This run uses the IHP SG13G2 PDK with a modified .lib file. The gates' delay, capacitance and power values were changed, so the results differ from those of the original IHP SG13G2. The other PDK files (.lef, .gds, wire RC) are unchanged.

**config.mk**
```make
export PLATFORM = ihp-sg13g2
export DESIGN_NAME = uart_rx_oversampler
export DESIGN_NICKNAME = d
export VERILOG_FILES = /design/src/rtl/uart_rx_pkg.sv /design/src/rtl/uart_rx_sync2.sv /design/src/rtl/uart_rx_oversampler.sv
export SDC_FILE = /design/constraint.sdc
export NUM_CORES = 1
export LEC_CHECK = 0
export BUFFER_PORTS_ARGS = -buffer_cell sg13g2_buf_4
export CAP_MARGIN = 10
export CORE_UTILIZATION = 59
export CTS_BUF_LIST = sg13g2_buf_4 sg13g2_buf_8
export DETAILED_ROUTE_END_ITERATION = 10
export LIB_FILES = /design/modified/sg13g2_stdcell_typ_1p20V_25C.lib
export PLACE_DENSITY = 0.94
export SLEW_MARGIN = 20
export SYNTH_ARGS = -nofsm -noshare
export SYNTH_HDL_FRONTEND = slang
export SYNTH_SLANG_ARGS = --single-unit
```
**constraint.sdc**
```tcl
create_clock -name clk -period 2.2 [get_ports clk]
set_input_delay 0.44 -clock clk [delete_from_list [all_inputs] [get_ports clk]]
set_output_delay 0.44 -clock clk [all_outputs]
set_load 0.02 [all_outputs]
```
**src/rtl/uart_rx_pkg.sv**
```systemverilog
// ----------------------------------------------------------------------------
// uart_rx_pkg
// Shared constants and helpers for the UART receiver sampling path.
//   PRESCALE_MIN     : smallest oversampling ratio; smaller values are clamped
//   PRESCALE_W_DEF   : default width of prescale / edge counter
//   NUM_SAMPLES_MIN/MAX : legal range of samples taken per bit (odd values)
//   maj_thresh(n)    : a vote is '1' when more than maj_thresh(n) samples are 1
// ----------------------------------------------------------------------------
package uart_rx_pkg;

    localparam int PRESCALE_MIN    = 8;
    localparam int PRESCALE_W_DEF  = 6;
    localparam int NUM_SAMPLES_MIN = 3;
    localparam int NUM_SAMPLES_MAX = 7;

    function automatic int maj_thresh(input int n);
        return n / 2;
    endfunction

endpackage

```
**src/rtl/uart_rx_sync2.sv**
```systemverilog
// ----------------------------------------------------------------------------
// uart_rx_sync2
// Two-flop synchroniser for the asynchronous RX line. Both flops reset to 1
// so the line reads idle while the receiver comes out of reset.
// Only compiled when UART_RX_SYNC_EN is defined, which is also the only
// configuration that instantiates it.
//   clk : receiver clock
//   rst : asynchronous active-low reset
//   d   : raw asynchronous input
//   q   : synchronised output, two clocks behind d
// ----------------------------------------------------------------------------
`ifdef UART_RX_SYNC_EN
module uart_rx_sync2 (
    input  logic clk,
    input  logic rst,
    input  logic d,
    output logic q
);

    logic meta;

    always_ff @(posedge clk or negedge rst) begin
        if (!rst) begin
            meta <= 1'b1;
            q    <= 1'b1;
        end else begin
            meta <= d;
            q    <= meta;
        end
    end

endmodule
`endif

```
**src/rtl/uart_rx_oversampler.sv**
```systemverilog
// ----------------------------------------------------------------------------
// uart_rx_oversampler
// Majority-vote bit sampler for the UART receiver. Counts clock edges within
// each bit period (prescale clocks per bit), takes NUM_SAMPLES samples centred
// on the middle of the bit and strobes the voted value plus a noise flag.
//
// Build option: UART_RX_SYNC_EN -- when defined, rx_in passes through a
// two-flop synchroniser (2 clocks of latency) before sampling; otherwise the
// line is assumed to be synchronous already and is sampled directly.
//
// Ports:
//   clk          : receiver oversampling clock
//   rst          : asynchronous active-low reset
//   rx_in        : serial RX line
//   prescale     : clocks per bit (values below 8 behave as 8)
//   samp_en      : sampler enable from the RX FSM
//   bit_start    : one-cycle pulse aligning edge 0 to a bit boundary
//   edge_count   : current edge position within the bit
//   bit_done     : high on the last edge of a bit period (combinational)
//   sampled_bit  : voted bit value (idle '1' out of reset)
//   sample_valid : one-cycle strobe, sampled_bit / noise_err just updated
//   noise_err    : samples of the latest bit were not unanimous
// ----------------------------------------------------------------------------
module uart_rx_oversampler
    import uart_rx_pkg::*;
#(
    parameter int PRESCALE_W  = PRESCALE_W_DEF,
    parameter int NUM_SAMPLES = 3
) (
    input  logic                  clk,
    input  logic                  rst,
    input  logic                  rx_in,
    input  logic [PRESCALE_W-1:0] prescale,
    input  logic                  samp_en,
    input  logic                  bit_start,
    output logic [PRESCALE_W-1:0] edge_count,
    output logic                  bit_done,
    output logic                  sampled_bit,
    output logic                  sample_valid,
    output logic                  noise_err
);

    localparam int OW = $clog2(NUM_SAMPLES + 1);

    localparam logic [PRESCALE_W-1:0] PRE_MIN     = PRESCALE_W'(PRESCALE_MIN);
    localparam logic [PRESCALE_W-1:0] ONE_EDGE    = PRESCALE_W'(1);
    localparam logic [PRESCALE_W-1:0] HALF_WIN    = PRESCALE_W'((NUM_SAMPLES - 1) / 2);
    localparam logic [OW-1:0]         VOTE_THRESH = OW'(maj_thresh(NUM_SAMPLES));
    localparam logic [OW-1:0]         ALL_SAMPLES = OW'(NUM_SAMPLES);

    if (NUM_SAMPLES < NUM_SAMPLES_MIN || NUM_SAMPLES > NUM_SAMPLES_MAX ||
        (NUM_SAMPLES % 2) == 0) begin : g_bad_num_samples
        $error("uart_rx_oversampler: NUM_SAMPLES must be 3, 5 or 7");
    end

    logic                  rx_s;
    logic [PRESCALE_W-1:0] pre_q;
    logic                  en_q;       // samp_en last cycle; low means idle
    logic [OW-1:0]         ones_cnt;

    `ifdef UART_RX_SYNC_EN
    uart_rx_sync2 u_sync (
        .clk (clk),
        .rst (rst),
        .d   (rx_in),
        .q   (rx_s)
    );
    `else
    assign rx_s = rx_in;
    `endif

    // Window geometry, derived from the latched ratio so a prescale change
    // in the middle of a bit cannot move the window.
    logic [PRESCALE_W-1:0] pre_clamped;
    logic [PRESCALE_W-1:0] centre;
    logic [PRESCALE_W-1:0] win_first;
    logic [PRESCALE_W-1:0] win_last;
    logic [PRESCALE_W-1:0] period_end;
    logic                  in_window;
    logic                  at_win_last;
    logic                  at_period_end;
    logic [OW-1:0]         ones_total;

    assign pre_clamped   = (prescale < PRE_MIN) ? PRE_MIN : prescale;
    assign centre        = pre_q >> 1;
    assign win_first     = centre - HALF_WIN;
    assign win_last      = centre + HALF_WIN;
    assign period_end    = pre_q - ONE_EDGE;
    assign in_window     = (edge_count >= win_first) && (edge_count <= win_last);
    assign at_win_last   = (edge_count == win_last);
    assign at_period_end = (edge_count == period_end);
    // Includes the sample being taken on the last window edge itself.
    assign ones_total    = ones_cnt + OW'(rx_s);

    assign bit_done = samp_en && at_period_end;

    // NOTE: every register below uses non-blocking assignment so all state
    // updates see the same pre-edge values, regardless of statement order.
    always_ff @(posedge clk or negedge rst) begin
        if (!rst) begin
            edge_count   <= '0;
            ones_cnt     <= '0;
            pre_q        <= PRE_MIN;
            en_q         <= 1'b0;
            sample_valid <= 1'b0;
            sampled_bit  <= 1'b1;
            noise_err    <= 1'b0;
        end else begin
            en_q         <= samp_en;
            sample_valid <= 1'b0;

            if (bit_start) begin
                // Realignment wins over wrap and sampling; a vote due on
                // this edge is dropped.
                edge_count <= '0;
                ones_cnt   <= '0;
                pre_q      <= pre_clamped;
            end else if (!samp_en) begin
                edge_count <= '0;
                ones_cnt   <= '0;
            end else begin
                if (!en_q) begin
                    pre_q <= pre_clamped;
                end

                edge_count <= at_period_end ? '0 : edge_count + ONE_EDGE;

                if (at_win_last) begin
                    sampled_bit  <= (ones_total > VOTE_THRESH);
                    noise_err    <= (ones_total != '0) && (ones_total != ALL_SAMPLES);
                    sample_valid <= 1'b1;
                    ones_cnt     <= '0;
                end else if (in_window) begin
                    ones_cnt <= ones_total;
                end
            end
        end
    end

endmodule

```
**ihp-sg13g2_excerpts/config.mk**
```make
# From ihp-sg13g2/config.mk (excerpt)
# The design's config.mk overrides what is set with ?=.
export DONT_USE_CELLS += \
sg13g2_lgcp_1 \
sg13g2_sighold \
sg13g2_slgcp_1 \
sg13g2_dfrbp_2
export CORE_MARGIN ?= 17.5
export PLACE_DENSITY ?= 0.65
export MIN_ROUTING_LAYER    ?= Metal2
export MAX_ROUTING_LAYER    ?= Metal5
```
**ihp-sg13g2_excerpts/tech.lef**
```lef
# From ihp-sg13g2/lef/sg13g2_tech.lef (excerpt)
LAYER Metal1
  TYPE ROUTING ;
  DIRECTION HORIZONTAL ;
  PITCH 0.42 ;
  WIDTH 0.16 ;
END Metal1
LAYER Metal2
  TYPE ROUTING ;
  DIRECTION VERTICAL ;
  PITCH 0.48 ;
  WIDTH 0.20 ;
END Metal2
LAYER Metal3
  TYPE ROUTING ;
  DIRECTION HORIZONTAL ;
  PITCH 0.42 ;
  WIDTH 0.20 ;
END Metal3
LAYER Metal4
  TYPE ROUTING ;
  DIRECTION VERTICAL ;
  PITCH 0.48 ;
  WIDTH 0.20 ;
END Metal4
LAYER Metal5
  TYPE ROUTING ;
  DIRECTION HORIZONTAL ;
  PITCH 0.42 ;
  WIDTH 0.20 ;
END Metal5
# From ihp-sg13g2/lef/sg13g2_stdcell.lef (excerpt)
SITE CoreSite
  CLASS CORE ;
  SIZE 0.48 BY 3.78 ;
END CoreSite
```
**ihp-sg13g2_excerpts/setRC.tcl**
```tcl
# From ihp-sg13g2/setRC.tcl (excerpt)
# kohm/um and pF/um, for estimates until the routed wires are extracted.
set_layer_rc -layer Metal2 -resistance 2.53519E-03 -capacitance 1.69121E-04
set_layer_rc -layer Metal3 -resistance 1.54329E-03 -capacitance 1.82832E-04
set_layer_rc -layer Metal4 -resistance 6.31424E-04 -capacitance 1.66454E-04
set_layer_rc -layer Metal5 -resistance 6.84051E-04 -capacitance 8.57431E-05
set_wire_rc -signal -resistance 2.07259E-03 -capacitance 1.73072E-04
set_wire_rc -clock -resistance 2.48603E-03 -capacitance 1.44812E-04
```
**ihp-sg13g2_excerpts/modified/cells.lib**
```liberty
/* modified .lib: these are not the original PDK's values */
/* Excerpt of the modified library that the flow read. Cells: for some kinds of gate, the type with
   the most total area after synthesis of the first run. It also covers part of the worst setup path
   after layout of the first run. Delay tables are given for some arcs of that path, cut to the rows
   and columns near its slews and loads. Of an arc's conditions, only those that set its delay on
   the path are kept. Further tables are examples, with their first few index points only.
   Everything else is left out. */
/* /design/modified/sg13g2_stdcell_typ_1p20V_25C.lib (modified) */
library (sg13g2_stdcell_typ_1p20V_25C) {
  delay_model : table_lookup;
  capacitive_load_unit (1,pf);
  leakage_power_unit : "1pW";
  time_unit : "1ns";
  voltage_unit : "1V";
  nom_voltage : 1.2;
  power_lut_template (POWER_7x7ds1) {
    variable_1 : input_transition_time;
    variable_2 : total_output_net_capacitance;
  }
  lu_table_template (TIMING_DELAY_7x7ds1) {
    variable_1 : input_net_transition;
    variable_2 : total_output_net_capacitance;
  }
  power_lut_template (passive_POWER_7x1ds1) {
    variable_1 : input_transition_time;
  }
  cell (sg13g2_a221oi_1) {
    area : 14.5152;
    cell_leakage_power : 216.263;
    pin (Y) {
      direction : "output";
      function : "!((A1*A2)+(B1*B2)+C1)";
      max_capacitance : 0.3;
      timing () {
        related_pin : "A1";
        timing_sense : negative_unate;
        timing_type : combinational;
        when : "(A2 * B1 * !B2 * !C1)";
        cell_rise (TIMING_DELAY_7x7ds1) {
          index_1 ("0.0966, 0.174");
          index_2 ("0.001, 0.0234");
          values ( \
            "0.23649, 0.59115", \
            "0.270919, 0.631318" \
          );
        }
      }
    }
    pin (A1) {
      direction : "input";
      capacitance : 0.00311488;
      rise_capacitance : 0.00308831;
      fall_capacitance : 0.00314144;
    }
    pin (A2) {
      direction : "input";
      capacitance : 0.00315259;
      rise_capacitance : 0.0032033;
      fall_capacitance : 0.0031019;
    }
    pin (B1) {
      direction : "input";
      capacitance : 0.00307076;
      rise_capacitance : 0.00306202;
      fall_capacitance : 0.00307949;
    }
    pin (B2) {
      direction : "input";
      capacitance : 0.00317162;
      rise_capacitance : 0.00323951;
      fall_capacitance : 0.00310374;
    }
    pin (C1) {
      direction : "input";
      capacitance : 0.0029987;
      rise_capacitance : 0.00308004;
      fall_capacitance : 0.00291735;
    }
  }
  cell (sg13g2_and2_1) {
    area : 9.072;
    cell_leakage_power : 156.875;
    pin (X) {
      direction : "output";
      function : "(A*B)";
      max_capacitance : 0.3;
      timing () {
        related_pin : "B";
        timing_sense : positive_unate;
        timing_type : combinational;
        cell_rise (TIMING_DELAY_7x7ds1) {
          index_1 ("0.174, 0.3294");
          index_2 ("0.001, 0.0234, 0.039");
          values ( \
            "0.17569, 0.276977, 0.339472", \
            "0.219168, 0.324064, 0.386447" \
          );
        }
      }
    }
    pin (A) {
      direction : "input";
      capacitance : 0.0022883;
      rise_capacitance : 0.00228993;
      fall_capacitance : 0.00228667;
    }
    pin (B) {
      direction : "input";
      capacitance : 0.00228251;
      rise_capacitance : 0.00233055;
      fall_capacitance : 0.00223447;
    }
  }
  cell (sg13g2_buf_4) {
    area : 14.5152;
    pin (X) {
      direction : "output";
      function : "A";
      max_capacitance : 1.2;
      timing () {
        related_pin : "A";
        timing_sense : positive_unate;
        timing_type : combinational;
        cell_rise (TIMING_DELAY_7x7ds1) {
          index_1 ("0.0186, 0.0966, 0.174");
          index_2 ("0.001, 0.0936, 0.156");
          values ( \
            "0.094956, 0.196272, 0.255262", \
            "0.150833, 0.253734, 0.312417", \
            "0.190372, 0.296588, 0.355044" \
          );
        }
      }
    }
    pin (A) {
      direction : "input";
      capacitance : 0.00422045;
      rise_capacitance : 0.00439949;
      fall_capacitance : 0.00404143;
    }
  }
  cell (sg13g2_buf_8) {
    area : 23.5872;
    cell_leakage_power : 789.667;
    pin (X) {
      direction : "output";
      function : "A";
      max_capacitance : 2.4;
    }
    pin (A) {
      direction : "input";
      capacitance : 0.00976499;
      rise_capacitance : 0.00992809;
      fall_capacitance : 0.0096019;
    }
  }
  cell (sg13g2_dfrbpq_1) {
    area : 48.9888;
    cell_leakage_power : 1174.19;
    pin (Q) {
      direction : "output";
      function : "IQ";
      max_capacitance : 0.3;
    }
    pin (CLK) {
      direction : "input";
      capacitance : 0.00307434;
      rise_capacitance : 0.00329598;
      fall_capacitance : 0.00281577;
      internal_power () {
        rise_power (passive_POWER_7x1ds1) {
          index_1 ("0.0186, 0.0966, 0.174");
          values ( \
            "0.0130352, 0.0125794, 0.0126105" \
          );
        }
      }
    }
    pin (D) {
      direction : "input";
      capacitance : 0.00157578;
      rise_capacitance : 0.00156458;
      fall_capacitance : 0.00158699;
    }
    pin (RESET_B) {
      direction : "input";
      capacitance : 0.00564619;
      rise_capacitance : 0.00565721;
      fall_capacitance : 0.005637;
    }
    ff (IQ,IQN) {
      clear : "RESET_B'";
      clocked_on : "CLK";
      next_state : "D";
    }
  }
  cell (sg13g2_dfrbpq_2) {
    area : 50.8032;
    pin (Q) {
      direction : "output";
      function : "IQ";
      max_capacitance : 0.6;
      timing () {
        related_pin : "CLK";
        timing_sense : non_unate;
        timing_type : rising_edge;
        cell_rise (TIMING_DELAY_7x7ds1) {
          index_1 ("0.0186, 0.0966");
          index_2 ("0.001, 0.0468");
          values ( \
            "0.182552, 0.260777", \
            "0.223481, 0.301696" \
          );
        }
      }
    }
    pin (CLK) {
      direction : "input";
      capacitance : 0.00308476;
      rise_capacitance : 0.00330677;
      fall_capacitance : 0.00282574;
    }
    pin (D) {
      direction : "input";
      capacitance : 0.00157984;
      rise_capacitance : 0.0015688;
      fall_capacitance : 0.0015909;
    }
    pin (RESET_B) {
      direction : "input";
      capacitance : 0.0056951;
      rise_capacitance : 0.0057066;
      fall_capacitance : 0.00568552;
    }
    ff (IQ,IQN) {
      clear : "RESET_B'";
      clocked_on : "CLK";
      next_state : "D";
    }
  }
  cell (sg13g2_inv_1) {
    area : 5.4432;
    cell_leakage_power : 78.754;
    pin (Y) {
      direction : "output";
      function : "!(A)";
      max_capacitance : 0.3;
      timing () {
        related_pin : "A";
        timing_sense : negative_unate;
        timing_type : combinational;
        cell_rise (TIMING_DELAY_7x7ds1) {
          index_1 ("0.0186, 0.0966, 0.174");
          index_2 ("0.001, 0.0234, 0.039");
          values ( \
            "0.0255002, 0.105272, 0.15889", \
            "0.0493934, 0.15795, 0.213704", \
            "0.0613295, 0.199677, 0.261934" \
          );
        }
      }
    }
    pin (A) {
      direction : "input";
      capacitance : 0.00278143;
      rise_capacitance : 0.00283162;
      fall_capacitance : 0.00273124;
    }
  }
  cell (sg13g2_mux2_1) {
    area : 18.144;
    cell_leakage_power : 576.433;
    pin (X) {
      direction : "output";
      function : "(!S*A0)+(S*A1)";
      max_capacitance : 0.3;
      timing () {
        related_pin : "A0";
        timing_sense : positive_unate;
        timing_type : combinational;
        cell_rise (TIMING_DELAY_7x7ds1) {
          index_1 ("0.0186, 0.0966, 0.174");
          index_2 ("0.001, 0.0234, 0.039");
          values ( \
            "0.115866, 0.219437, 0.284538", \
            "0.16795, 0.272008, 0.337251", \
            "0.203392, 0.308761, 0.374213" \
          );
        }
      }
      internal_power () {
        related_pin : "S";
        rise_power (POWER_7x7ds1) {
          index_1 ("0.0186, 0.0966, 0.174");
          index_2 ("0.001, 0.0234");
          values ( \
            "0.00698911, 0.00728217", \
            "0.00691878, 0.00719698", \
            "0.00689476, 0.00711844" \
          );
        }
      }
    }
    pin (A0) {
      direction : "input";
      capacitance : 0.00272494;
      rise_capacitance : 0.00276655;
      fall_capacitance : 0.00268332;
    }
    pin (A1) {
      direction : "input";
      capacitance : 0.00282692;
      rise_capacitance : 0.00286836;
      fall_capacitance : 0.00278547;
    }
    pin (S) {
      direction : "input";
      capacitance : 0.0049493;
      rise_capacitance : 0.00499466;
      fall_capacitance : 0.00490395;
    }
  }
  cell (sg13g2_nand3_1) {
    area : 9.072;
    cell_leakage_power : 100.263;
    pin (Y) {
      direction : "output";
      function : "!(A*B*C)";
      max_capacitance : 0.3;
      timing () {
        related_pin : "A";
        timing_sense : negative_unate;
        timing_type : combinational;
        cell_rise (TIMING_DELAY_7x7ds1) {
          index_1 ("0.0186, 0.0966");
          index_2 ("0.001, 0.0234, 0.039");
          values ( \
            "0.0268995, 0.0938566, 0.139257", \
            "0.0517589, 0.138986, 0.185847" \
          );
        }
      }
    }
    pin (A) {
      direction : "input";
      capacitance : 0.00270698;
      rise_capacitance : 0.0027408;
      fall_capacitance : 0.00267317;
    }
    pin (B) {
      direction : "input";
      capacitance : 0.00282892;
      rise_capacitance : 0.00292802;
      fall_capacitance : 0.00272983;
    }
    pin (C) {
      direction : "input";
      capacitance : 0.00280042;
      rise_capacitance : 0.00291423;
      fall_capacitance : 0.0026866;
    }
  }
  cell (sg13g2_nor2_1) {
    area : 7.2576;
    cell_leakage_power : 189.895;
    pin (Y) {
      direction : "output";
      function : "!(A+B)";
      max_capacitance : 0.3;
    }
    pin (A) {
      direction : "input";
      capacitance : 0.00288865;
      rise_capacitance : 0.00286157;
      fall_capacitance : 0.00291572;
    }
    pin (B) {
      direction : "input";
      capacitance : 0.00277311;
      rise_capacitance : 0.00284313;
      fall_capacitance : 0.00270307;
    }
  }
  cell (sg13g2_nor2b_2) {
    area : 12.7008;
    pin (Y) {
      direction : "output";
      function : "!(A+!B_N)";
      max_capacitance : 0.6;
      timing () {
        related_pin : "B_N";
        timing_sense : positive_unate;
        timing_type : combinational;
        cell_rise (TIMING_DELAY_7x7ds1) {
          index_1 ("0.0186, 0.0966, 0.174");
          index_2 ("0.001, 0.0468");
          values ( \
            "0.106052, 0.288876", \
            "0.157388, 0.340371", \
            "0.191471, 0.375524" \
          );
        }
      }
    }
    pin (A) {
      direction : "input";
      capacitance : 0.00538807;
      rise_capacitance : 0.00553658;
      fall_capacitance : 0.00523956;
    }
    pin (B_N) {
      direction : "input";
      capacitance : 0.00254645;
      rise_capacitance : 0.00258877;
      fall_capacitance : 0.00250412;
    }
  }
  cell (sg13g2_o21ai_1) {
    area : 9.072;
    cell_leakage_power : 296.338;
    pin (Y) {
      direction : "output";
      function : "!((A1+A2)*B1)";
      max_capacitance : 0.3;
      timing () {
        related_pin : "A2";
        timing_sense : negative_unate;
        timing_type : combinational;
        cell_fall (TIMING_DELAY_7x7ds1) {
          index_1 ("0.0186, 0.0966");
          index_2 ("0.001, 0.0234");
          values ( \
            "0.0680278, 0.231254", \
            "0.108238, 0.291922" \
          );
        }
      }
    }
    pin (A1) {
      direction : "input";
      capacitance : 0.00360756;
      rise_capacitance : 0.00370667;
      fall_capacitance : 0.00350844;
    }
    pin (A2) {
      direction : "input";
      capacitance : 0.00357444;
      rise_capacitance : 0.00377447;
      fall_capacitance : 0.00337442;
    }
    pin (B1) {
      direction : "input";
      capacitance : 0.0034343;
      rise_capacitance : 0.00353059;
      fall_capacitance : 0.00333801;
    }
  }
  cell (sg13g2_or4_1) {
    area : 14.5152;
    cell_leakage_power : 255.665;
    pin (X) {
      direction : "output";
      function : "(A+B+C+D)";
      max_capacitance : 0.3;
      timing () {
        related_pin : "A";
        timing_sense : positive_unate;
        timing_type : combinational;
        cell_rise (TIMING_DELAY_7x7ds1) {
          index_1 ("0.0186, 0.0966, 0.174");
          index_2 ("0.001, 0.0234");
          values ( \
            "0.090517, 0.183836", \
            "0.148244, 0.241358", \
            "0.188135, 0.282903" \
          );
        }
      }
    }
    pin (A) {
      direction : "input";
      capacitance : 0.00256197;
      rise_capacitance : 0.00257501;
      fall_capacitance : 0.00254893;
    }
    pin (B) {
      direction : "input";
      capacitance : 0.00247218;
      rise_capacitance : 0.00250693;
      fall_capacitance : 0.00243744;
    }
    pin (C) {
      direction : "input";
      capacitance : 0.00243975;
      rise_capacitance : 0.00249022;
      fall_capacitance : 0.00238929;
    }
    pin (D) {
      direction : "input";
      capacitance : 0.00235847;
      rise_capacitance : 0.0024617;
      fall_capacitance : 0.00225523;
    }
  }
  cell (sg13g2_xnor2_1) {
    area : 14.5152;
    cell_leakage_power : 280.464;
    pin (Y) {
      direction : "output";
      function : "!(A^B)";
      max_capacitance : 0.3;
      timing () {
        related_pin : "A";
        timing_sense : non_unate;
        timing_type : combinational;
        cell_rise (TIMING_DELAY_7x7ds1) {
          index_1 ("0.0186, 0.0966, 0.174");
          index_2 ("0.001, 0.0234, 0.039");
          values ( \
            "0.0527642, 0.180823, 0.268057", \
            "0.0794797, 0.212026, 0.299613", \
            "0.0960758, 0.238976, 0.32732" \
          );
        }
      }
      internal_power () {
        related_pin : "B";
        rise_power (POWER_7x7ds1) {
          index_1 ("0.0186, 0.0966, 0.174");
          index_2 ("0.001, 0.0234, 0.039");
          values ( \
            "0.0116138, 0.0115655, 0.011302", \
            "0.0111215, 0.0113517, 0.0112957", \
            "0.0111297, 0.011372, 0.0112917" \
          );
        }
      }
    }
    pin (A) {
      direction : "input";
      capacitance : 0.0059591;
      rise_capacitance : 0.00599428;
      fall_capacitance : 0.00592392;
    }
    pin (B) {
      direction : "input";
      capacitance : 0.00539361;
      rise_capacitance : 0.00541619;
      fall_capacitance : 0.00537103;
    }
  }
}
```
The following results are with the modified .lib, not the original.
# == The excerpt's cells in the synthesized netlist of the first run ==
# synth_cells_by_type
lib_cell,n,total_area_um2
dfrbpq_1,18,881.8
mux2_1,8,145.2
xnor2_1,9,130.6
o21ai_1,14,127.0
nor2_1,14,101.6
inv_1,15,81.6
a221oi_1,5,72.6
buf_8,3,70.8
and2_1,5,45.4
nand3_1,5,45.4
or4_1,2,29.0
nor2b_2,2,25.4
other types (20),68,687.5
all cells,168,2443.8

# == Worst setup path after layout of the first run, arc by arc ==
# Loads are pin plus wire capacitance. Wire resistance can move a delay away from a plain table lookup.
# layout_launch
path_type,flip-flop to output port
launch_clk_at_ns,0.2723
# layout_path_arcs
lib_cell,pins,edge_in_out,input_wire_delay_ns,input_transition_ns,fanout,load_pF,arc_delay_ns,out_arrival_ns
dfrbpq_2,CLK to Q,rise to rise,0.0000,0.0613,4,0.0161,0.2307,0.5030
nor2b_2,B_N to Y,rise to rise,0.0001,0.0497,3,0.0117,0.1690,0.6722
and4_1,C to X,rise to rise,0.0001,0.1003,1,0.0054,0.2595,0.9318
o21ai_1,A2 to Y,rise to fall,0.0000,0.0681,1,0.0050,0.1253,1.0571
a221oi_1,A1 to Y,fall to rise,0.0000,0.1063,2,0.0076,0.3455,1.4027
and2_1,B to X,rise to rise,0.0001,0.2896,1,0.0051,0.2271,1.6299
buf_4,A to X,rise to rise,0.0000,0.0576,1,0.0228,0.1469,1.7768
# layout_path_end
arrival_ns,1.7771
required_ns,1.7600
setup_slack_ns,-0.0171

The following results are with the modified .lib, not the original.
==> results of run 1 <==
==> worst reg2reg max path, stage delays in order, from the launching register on <==
cell and delay [ns]:
sg13g2_dfrbpq_2 0.28, sg13g2_buf_1 0.26, sg13g2_xnor2_1 0.14, sg13g2_a22oi_1 0.16, sg13g2_o21ai_1 0.31, sg13g2_and4_2 0.39
sg13g2_nor2b_2 0.24, sg13g2_mux2_1 0.29
==> power groups by stage <==
stage	clock (mW)	sequential [mW]	combinational [mW]
after floorplan	0	0.574	0.0942
after global placement	0	0.578	0.126
after detailed placement	0	0.580	0.133
after CTS	0.154	0.573	0.139
after global routing	0.168	0.578	0.166
final	0.154	0.576	0.153
==> layout make-up <==
cell class | instances | area share
multi-input combinational | 124 | 0.469
timing repair buffer | 49 | 0.173
clock buffer | 5 | 0.0245
inverter | 15 | 0.0275
clock inverter | 2 | 0.00367
sequential | 18 | 0.302
==> how the worst max path moves through the flow <==
stage / slack [ns] / cells after the start / end / startpoint
after global routing: -0.14 / 6 / bit_done / pre_q[1]$_DFFE_PN0P_
after global placement: 0.20 / 7 / noise_err$_DFFE_PN0P_ / pre_q[2]$_DFFE_PN0P_
after floorplan: 0.29 / 7 / noise_err$_DFFE_PN0P_ / edge_count[3]$_DFF_PN0_
final: -0.02 / 6 / bit_done / pre_q[3]$_DFFE_PN1P_
after CTS: -0.008 / 6 / bit_done / pre_q[3]$_DFFE_PN1P_
after detailed placement: 0.09 / 7 / sampled_bit$_DFFE_PN1P_ / pre_q[2]$_DFFE_PN0P_
==> cell usage after synthesis (7+ instances only) <==
cell / count / area (um2)
sg13g2_a21oi_1: 7 / 63.5
sg13g2_dfrbpq_1: 18 / 882
sg13g2_inv_1: 15 / 81.6
sg13g2_mux2_1: 8 / 145
sg13g2_nor2_1: 14 / 102
sg13g2_nor2b_1: 9 / 81.6
sg13g2_nor3_1: 9 / 81.6
sg13g2_o21ai_1: 14 / 127
sg13g2_xnor2_1: 9 / 131
==> metrics by stage <==
stage,hold slack [ns],util
finish,0.289,0.768
global route,0.269,0.768
CTS,0.284,0.745
detailed placement,0.420,0.709
floorplan,0.373,-
global placement,0.391,0.709
==> kinds of logic (layout without fill, tap and decap cells) <==
logic type / count (synthesis) / after routing / synth area share
AND/OR/NAND/NOR: 69 / 69 / 0.269
buffers and inverters: 26 / 71 / 0.0883
AO/OA/AOI/OAI: 35 / 35 / 0.151
multiplexers: 8 / 8 / 0.0594
flip-flops: 18 / 18 / 0.361
XOR/XNOR: 12 / 12 / 0.0713
==> metal layers <==
layer,wire (um),global-route usage,share of wire
Metal5,0,0,0
Metal4,707,0.0213,0.12
Metal3,2300,0.107,0.39
Metal2,2840,0.232,0.49
==> cell usage in the layout (no fill, tap or decap), types with 5 or more instances in the layout <==
cell type,count
sg13g2_buf_1,25
sg13g2_nor2b_1,7
sg13g2_a21oi_1,6
sg13g2_and2_1,5
sg13g2_xnor2_1,9
sg13g2_o21ai_1,14
sg13g2_buf_4,26
sg13g2_a221oi_1,5
sg13g2_nand3_1,5
sg13g2_a21o_1,5
sg13g2_dfrbpq_1,10
sg13g2_dfrbpq_2,8
sg13g2_inv_1,17
sg13g2_nor2_1,14
sg13g2_mux2_1,8
sg13g2_nor3_1,9
==> timing repair <==
action | CTS | global route
setup buffers | 4 | 6
resized for setup | 5 | 11
setup endpoints to repair | 5 | 5
endpoints found under the hold margin | 0 | 0
pin swaps | 5 | 6
==> state kept, by name, indices dropped and copies added (netlist names) <==
name	count
edge_count	6
en_q	1
pre_q	6
ones_cnt	2
sample_valid	1
noise_err	1
sampled_bit	1
==> run summary, run 1 <==
========================================================================================
Outcome ................................................................... finished with violations
Failing checks ............................................................ setup timing
R2r setup slk .............................................................      0.01 ns
Routability congestion estimate ...........................................        0.516
Post-route DRC violation count ............................................            0
Power per standard cell area ..............................................   297 nW/um2
Routed length per placed instance .........................................      27.5 um
Core Region ...............................................................     3860 um2
Pre-CTS worst setup slack .................................................    0.0855 ns
Clock root buffer ......................................................... sg13g2_buf_4
Arrival @ worst endpoint ..................................................      1.78 ns
Quantity of I/O buffers inserted on ports .................................           20
Buf+Inv Stages, Crit Path .................................................            1
Post-detailed-route count of antenna-violating nets .......................            0
Largest delay share family, worst path .................................... simple AND/OR/NAND/NOR gates
Category of the worst setup path capture point ............................ primary output
Clock tree skew after final layout ........................................    0.0110 ns
Cells after DPL ...........................................................          196
Fill cell instance count of the final layout ..............................          131
Final Worst Setup Slack ...................................................   -0.0171 ns
Multi-input gate area .....................................................     1390 um2
Area of the die ...........................................................     9870 um2
Fmax ......................................................................    0.451 GHz
Overall Global Routing Usage ..............................................       0.0852
Via Count .................................................................         1478
Final non-filler cell total ...............................................          213
Detail-routed via count per cell ..........................................         6.94
Gate power share ..........................................................        0.173
Post-Synthesis Cells ......................................................          168
Ports .....................................................................           21
Maximum resistive drop on vdd .............................................      4030 uV
Source-to-sink clock delay at the later pin of the worst-skew pair ........      0.27 ns
Reported net switching power ..............................................       187 uW
Clock Pin Slew Worst Setup and Hold Paths .................................      0.06 ns
P_int .....................................................................       696 uW
Syn Std Cell Area .........................................................     2440 um2
Depth of the worst hold-timing path .......................................            1
Unique cell type count in the Yosys netlist ...............................           32
Minimum period implied by the final worst setup slack .....................      2.22 ns
Tightest Pin Transition ...................................................     0.475 ns
CP max stage cell ......................................................... sg13g2_a221oi_1
Cell breakdown of the critical path ....................................... nor2b_2, and4_1, o21ai_1, a221oi_1, and2_1, buf_4
Clock power frac ..........................................................        0.174
DIE WIDTH .................................................................      99.4 um
Max-Cap Viols .............................................................            0
Sink Count ................................................................           18
Min-delay src .............................................................      samp_en
Clock tree from TritonCTS .................................................         done
Hold bufs inserted after CTS ..............................................            0
Total setup violations reported at the end of the flow ....................            1
HPWL after DPL ............................................................      3830 um
Relative slew slack .......................................................        0.810
Crit path largest cell delay ..............................................      0.35 ns
Overflow left after global routing ........................................            0
Synthesis warning total ...................................................            1
Portion of the clock cycle consumed by the worst path in the final layout .         1.01
Endpoint of the worst-slack reg-to-reg timing path ........................ noise_err$_DFFE_PN0P_
Final Cell Area ...........................................................     2970 um2
Number of diodes ..........................................................            0
Worst Hold Path EP ........................................................ en_q$_DFF_PN0_
Maximum net fanout on the critical path ...................................            4
Share of layout cells above drive strength 1 ..............................        0.235
Net count of the finished layout ..........................................          224
Setup TNS after final layout ..............................................   -0.0171 ns
Number of buffers inserted during clock tree synthesis ....................            5
Num tapcells ..............................................................            0
Flop and latch count out of synthesis .....................................           18
Final hold violation count ................................................            0
Number of cell instances on the worst register-to-register path ...........            7
Sequential group share of total power .....................................        0.652
Vias in the first global route ............................................         1405
Worst hold path type ...................................................... input port to register
# rows ....................................................................           16
Drt first pass iters ......................................................            4
Critical path type ........................................................ register to primary output
Total cell area at the placement stage ....................................     2740 um2
Maximum number of buffers from clock root to sink .........................            2
Primary flip-flop cell chosen by synthesis mapping ........................ sg13g2_dfrbpq_1
Effective utilization at floorplan ........................................        0.633
Wire length reported by the detailed router ...............................      5850 um
Max-fanout violation count ................................................            0
Die Y-Extent ..............................................................      99.4 um
Pwr Total .................................................................       883 uW
Startpoint of the most critical register-to-register path ................. pre_q[2]$_DFFE_PN0P_
Syn Nets ..................................................................          179
Leakage power figure ......................................................       169 nW
Element type at the critical path start ...................................     register
First-pass GRT wire length ................................................      8880 um
Critical path required time ...............................................      1.76 ns
Layout area overhead ......................................................        21.4%
Final count of pins violating max slew ....................................            0
RSZ-0062 raised after global routing ......................................         true
Part of the Yosys area used for sequential elements .......................        0.361
Switching power as a share of total power .................................        0.211
Synthesized area per cell .................................................     14.5 um2
Initial antenna violation count ...........................................            0
DRC violation total after the first TritonRoute iteration .................          174
Maximum number of pins on one net before global-route repair ..............            9
H-tree depth reported by CTS ..............................................            2
Footprint of the flip-flops and latches ...................................      896 um2
========================================================================================
Power figures use the tool's default switching activity.
==> run 2, diff against run 1 <==
- GPL_TIMING_DRIVEN: default -> 0
The following results are with the modified .lib, not the original.
==> run summary, run 2 (synthesis results as in run 1) <==
========================================================================================
Outcome ................................................................... finished with violations
Failing checks ............................................................ setup timing
Quantity of I/O buffers inserted on ports .................................           20
Startpoint of the most critical register-to-register path ................. pre_q[1]$_DFFE_PN0P_
Worst hold path type ...................................................... input port to register
Post-detailed-route count of antenna-violating nets .......................            0
Num tapcells ..............................................................            0
P_int .....................................................................       719 uW
Final non-filler cell total ...............................................          218
Number of cell instances on the worst register-to-register path ...........           11
Detail-routed via count per cell ..........................................         7.80
DRC violation total after the first TritonRoute iteration .................          342
Setup TNS after final layout ..............................................     -1.29 ns
Routed length per placed instance .........................................      36.1 um
First-pass GRT wire length ................................................     11600 um
Source-to-sink clock delay at the later pin of the worst-skew pair ........      0.28 ns
Overflow left after global routing ........................................            0
Gate power share ..........................................................        0.218
Final hold violation count ................................................            0
Tightest Pin Transition ...................................................     0.599 ns
Worst hold margin .........................................................     0.287 ns
Portion of the clock cycle consumed by the worst path in the final layout .         1.20
H-tree depth reported by CTS ..............................................            2
Element type at the critical path start ...................................     register
Clock root buffer ......................................................... sg13g2_buf_4
Total setup violations reported at the end of the flow ....................            6
R2r setup slk .............................................................     -0.28 ns
# rows ....................................................................           16
Net count of the finished layout ..........................................          229
Via Count .................................................................         1700
Sink Count ................................................................           18
Area of the die ...........................................................     9870 um2
Clock power frac ..........................................................        0.176
Minimum period implied by the final worst setup slack .....................      2.64 ns
Critical path type ........................................................ register to primary output
Destination of the critical timing path ...................................     bit_done
Overall Global Routing Usage ..............................................        0.114
Max-Cap Viols .............................................................            0
Category of the worst setup path capture point ............................ primary output
Hold bufs inserted after CTS ..............................................            0
DIE WIDTH .................................................................      99.4 um
Max-fanout violation count ................................................            0
Core Region ...............................................................     3860 um2
Most frequent standard cell in the layout excluding fill and tap cells .... sg13g2_buf_4
Critical path required time ...............................................      1.76 ns
Effective utilization at floorplan ........................................        0.633
Total cell area at the placement stage ....................................     2820 um2
Final count of pins violating max slew ....................................            0
Arrival @ worst endpoint ..................................................      2.20 ns
Final cell utilization of the core ........................................        0.844
Pwr Total .................................................................       943 uW
Leading registers by flop count ........................................... edge_count x6, pre_q x6, ones_cnt x2
Post-route DRC violation count ............................................            0
Fmax ......................................................................    0.378 GHz
Final Cell Area ...........................................................     3260 um2
Clock tree from TritonCTS .................................................         done
Leakage power figure ......................................................       140 nW
Maximum net fanout on the critical path ...................................            5
Share of layout cells above drive strength 1 ..............................        0.307
Relative slew slack .......................................................        0.761
Drt first pass iters ......................................................            4
RSZ-0062 raised after global routing ......................................         true
Final Worst Setup Slack ...................................................    -0.443 ns
Maximum resistive drop on vdd .............................................      4810 uV
Maximum number of buffers from clock root to sink .........................            2
Wire length reported by the detailed router ...............................      7860 um
Routability congestion estimate ...........................................        0.492
Cells after DPL ...........................................................          200
Power per standard cell area ..............................................   289 nW/um2
CP startpoint ............................................................. pre_q[1]$_DFFE_PN0P_
Maximum number of pins on one net before global-route repair ..............            9
Ports .....................................................................           21
HPWL after DPL ............................................................      4290 um
Clock Pin Slew Worst Setup and Hold Paths .................................      0.06 ns
Initial antenna violation count ...........................................            0
Clock tree skew after final layout ........................................   0.00467 ns
Pre-CTS worst setup slack .................................................    -0.245 ns
Switching power as a share of total power .................................        0.238
Number of diodes ..........................................................            0
Reported net switching power ..............................................       224 uW
Layout area overhead ......................................................        33.4%
Die Y-Extent ..............................................................      99.4 um
Sequential group share of total power .....................................        0.606
Vias in the first global route ............................................         1636
Endpoint of the worst-slack reg-to-reg timing path ........................ noise_err$_DFFE_PN0P_
Fill cell instance count of the final layout ..............................          101
Number of buffers inserted during clock tree synthesis ....................            5
Highest-count cells in the layout ignoring fill and taps .................. 26 x sg13g2_buf_4, 16 x sg13g2_inv_1, 15 x sg13g2_dfrbpq_1, 14 x sg13g2_o21ai_1
========================================================================================
-- run 2: cell count changes in the layout (fill, tap and decap cells not counted), sizes merged --
| cell | change |
|---|---|
| buf | +5 |
-- run 2: layer usage --
layer	up-vias	GRT usage	wire [um]
Metal2	771	0.287	3100
Metal4	10	0.0412	1550
Metal3	223	0.150	3170
Metal5	-	0	36
Metal1	696	-	-
-- run 2: power groups by stage --
stage | registers, mW | clock network (mW) | logic, mW
floorplan | 0.574 | 0 | 0.0942
global placement | 0.573 | 0 | 0.136
detailed placement | 0.575 | 0 | 0.151
CTS | 0.568 | 0.158 | 0.176
global route | 0.573 | 0.175 | 0.218
finish | 0.572 | 0.166 | 0.205
-- run 2: repair_timing --
item / in CTS / in global routing
endpoints found under the setup margin: 11 / 12
pin swaps: 7 / 10
hold endpoints to repair: 0 / 0
resized for setup: 31 / 14
gates cloned: 0 / 0
setup buffers: 7 / 6
-- run 2: worst min path at each step --
stage | from | endpoint | slack (ns) | depth (start not counted)
final | samp_en | en_q$_DFF_PN0_ | 0.29 | 1
after global routing | samp_en | en_q$_DFF_PN0_ | 0.27 | 1
after CTS | samp_en | en_q$_DFF_PN0_ | 0.28 | 1
after detailed placement | sampled_bit$_DFFE_PN1P_ | sampled_bit$_DFFE_PN1P_ | 0.40 | 1
after global placement | sampled_bit$_DFFE_PN1P_ | sampled_bit$_DFFE_PN1P_ | 0.39 | 1
after floorplan | sampled_bit$_DFFE_PN1P_ | sampled_bit$_DFFE_PN1P_ | 0.37 | 1
-- run 2: layout make-up --
cell class	count	area, um2	share of cell area
Inverter	15	83.5	0.0256
Clock inverter	2	10.9	0.00334
Buffer	10	143	0.0440
Timing Repair Buffer	44	655	0.201
Clock buffer	5	72.6	0.0223
Sequential cell	18	887	0.272
Multi-Input combinational cell	124	1410	0.432
-- run 2: critical path, cell delays in order (launching register included) --
cell and delay, ns:
sg13g2_dfrbpq_2 0.23, sg13g2_buf_8 0.12, sg13g2_buf_16 0.10, sg13g2_nor2_2 0.16, sg13g2_and4_1 0.28, sg13g2_o21ai_1 0.14
sg13g2_a221oi_1 0.46, sg13g2_and2_2 0.31, sg13g2_buf_8 0.13
==> run 3, diff against run 2 <==
- CORE_MARGIN: default -> 20
- PLACE_DENSITY: 0.94 -> default
- PLACE_DENSITY_LB_ADDON: default -> 0.15
The following results are with the modified .lib, not the original.
==> run summary, run 3 (synthesis results as in run 1) <==
========================================================================================
Outcome ................................................................... finished with violations
Failing checks ............................................................ setup timing
First-pass GRT wire length ................................................     10400 um
Number of cell instances on the worst register-to-register path ...........           10
Category of the worst setup path capture point ............................     register
Net count of the finished layout ..........................................          239
Fmax ......................................................................    0.408 GHz
Routed length per placed instance .........................................      30.4 um
Max-fanout violation count ................................................            0
Final hold violation count ................................................            0
Detail-routed via count per cell ..........................................         7.06
Reported net switching power ..............................................       212 uW
Critical path type ........................................................ register to register
Tightest Pin Transition ...................................................     0.596 ns
Most frequent standard cell in the layout excluding fill and tap cells .... sg13g2_buf_4
Vias in the first global route ............................................         1549
Buf+Inv Stages, Crit Path .................................................            5
Minimum period implied by the final worst setup slack .....................      2.45 ns
Source-to-sink clock delay at the later pin of the worst-skew pair ........      0.28 ns
Quantity of I/O buffers inserted on ports .................................           20
Portion of the clock cycle consumed by the worst path in the final layout .         1.11
Post-detailed-route count of antenna-violating nets .......................            0
R2r setup slk .............................................................     -0.25 ns
Final Cell Area ...........................................................     3330 um2
Post-route DRC violation count ............................................            0
Most common cell type on the critical path ................................ sg13g2_buf_1
Wire length reported by the detailed router ...............................      6920 um
Element type at the critical path start ...................................     register
Die Y-Extent ..............................................................       104 um
Routability congestion estimate ...........................................        0.497
Endpoint of the worst-slack reg-to-reg timing path ........................ ones_cnt[1]$_DFFE_PN0P_
Switching power as a share of total power .................................        0.228
Number of buffers inserted during clock tree synthesis ....................            5
Core Region ...............................................................     3860 um2
Relative slew slack .......................................................        0.762
Overflow left after global routing ........................................            0
# rows ....................................................................           16
Maximum number of buffers from clock root to sink .........................            2
RSZ-0062 raised after global routing ......................................         true
Final cell utilization of the core ........................................        0.863
CP max stage cell ......................................................... sg13g2_a221oi_1
Number of diodes ..........................................................            0
P_int .....................................................................       718 uW
Via Count .................................................................         1610
Startpoint of the most critical register-to-register path ................. pre_q[1]$_DFFE_PN0P_
Worst Hold Path EP ........................................................ en_q$_DFF_PN0_
Initial antenna violation count ...........................................            0
Clock tree from TritonCTS .................................................         done
Clock root buffer ......................................................... sg13g2_buf_4
Total setup violations reported at the end of the flow ....................           11
Global routing usage on Metal2 ............................................        0.238
Hold bufs inserted after CTS ..............................................            0
Final Worst Setup Slack ...................................................    -0.248 ns
DRC violation total after the first TritonRoute iteration .................          246
Overall Global Routing Usage ..............................................       0.0892
Effective utilization at floorplan ........................................        0.633
Gate power share ..........................................................        0.214
Clock tree skew after final layout ........................................    0.0111 ns
Clock power frac ..........................................................        0.173
Sink Count ................................................................           18
H-tree depth reported by CTS ..............................................            2
Clock Pin Slew Worst Setup and Hold Paths .................................      0.07 ns
Largest delay share family, worst path .................................... buffers and inverters
Ports .....................................................................           21
Worst hold path type ...................................................... input port to register
Power per standard cell area ..............................................   279 nW/um2
Metal4 track utilization from global routing ..............................       0.0267
Cell breakdown of the critical path ....................................... buf_1, buf_1, nand3b_1, buf_4, buf_1, o21ai_1, a221oi_1, buf_1, nor4_2, mux2_1
Depth of the worst hold-timing path .......................................            1
Highest-count cells in the layout ignoring fill and taps .................. 27 x sg13g2_buf_4, 26 x sg13g2_buf_1, 16 x sg13g2_inv_1, 14 x sg13g2_o21ai_1, 12 x sg13g2_dfrbpq_1
Num tapcells ..............................................................            0
Sequential group share of total power .....................................        0.613
HPWL after DPL ............................................................      3980 um
Arrival @ worst endpoint ..................................................      2.59 ns
Crit path largest cell delay ..............................................      0.35 ns
DIE WIDTH .................................................................       104 um
Metal3 capacity usage during global routing ...............................        0.114
Pwr Total .................................................................       930 uW
Routing layer with the top usage in global route ..........................       Metal2
Maximum resistive drop on vdd .............................................      2870 uV
Layout area overhead ......................................................        36.3%
Pre-CTS worst setup slack .................................................    -0.249 ns
Final count of pins violating max slew ....................................            0
Maximum net fanout on the critical path ...................................            7
Max-Cap Viols .............................................................            0
Share of layout cells above drive strength 1 ..............................        0.320
Leading registers by flop count ........................................... edge_count x6, pre_q x6, ones_cnt x2
Min-delay src .............................................................      samp_en
Critical path required time ...............................................      2.34 ns
Total cell area at the placement stage ....................................     2820 um2
Maximum number of pins on one net before global-route repair ..............            9
Leakage power figure ......................................................       121 nW
Drt first pass iters ......................................................            4
Area of the die ...........................................................    10900 um2
========================================================================================
-- run 3: cell count changes in the layout (fill, tap and decap cells not counted), moves of 2 or more --
cell and delta:
sg13g2_nor4_2 +2, sg13g2_buf_2 -2, sg13g2_nor2_1 -2, sg13g2_dfrbpq_2 +3
sg13g2_dfrbpq_1 -3, sg13g2_nor2_2 +2, sg13g2_nor4_1 -2, sg13g2_buf_1 +13
-- run 3: per-stage QoR --
stage | setup TNS [ns] | hold WS [ns] | cells
6_report | -0.957 | 0.279 | 228
3_3_place_gp | 0 | 0.391 | 188
5_1_grt | -2.72 | 0.273 | 228
3_5_place_dp | -1.16 | 0.427 | 200
2_1_floorplan | 0 | 0.373 | 168
4_1_cts | -0.202 | 0.289 | 225
-- run 3: worst max-delay path by stage --
stage / from / to / slack [ns] / cells after the start
6_report: pre_q[1]$_DFFE_PN0P_ / ones_cnt[1]$_DFFE_PN0P_ / -0.25 / 10
5_1_grt: pre_q[1]$_DFFE_PN0P_ / bit_done / -0.38 / 7
2_1_floorplan: edge_count[3]$_DFF_PN0_ / noise_err$_DFFE_PN0P_ / 0.29 / 7
3_5_place_dp: pre_q[1]$_DFFE_PN0P_ / bit_done / -0.25 / 8
4_1_cts: pre_q[4]$_DFFE_PN0P_ / bit_done / -0.14 / 8
3_3_place_gp: pre_q[2]$_DFFE_PN0P_ / bit_done / 0.11 / 7
-- run 3: area by class of cell --
type,instances,area [um2]
plain buffers,7,120
clock buffers,5,72.6
clock inverters,2,10.9
fillers,117,530
inverters,15,87.1
multi-input cells,124,1450
flip-flops and latches,18,893
repair buffers,57,700
-- run 3: metal layers --
layer	vias to the layer above	part of all wire	wire [um]
Metal5	-	0	0
Metal4	0	0.14	1000
Metal3	148	0.38	2630
Metal2	747	0.48	3300
Metal1	715	-	-
-- run 3: power by group through the flow --
stage | combinational (mW) | clock [mW] | sequential (mW)
4_1_cts | 0.179 | 0.153 | 0.569
5_1_grt | 0.213 | 0.172 | 0.571
3_3_place_gp | 0.137 | 0 | 0.573
6_report | 0.199 | 0.161 | 0.570
2_1_floorplan | 0.0942 | 0 | 0.574
3_5_place_dp | 0.149 | 0 | 0.575
-- run 3: timing repair --
action	CTS	global route
setup buffers	23	6
setup endpoints to repair	11	11
gates resized for setup	43	7
pin swaps	13	6
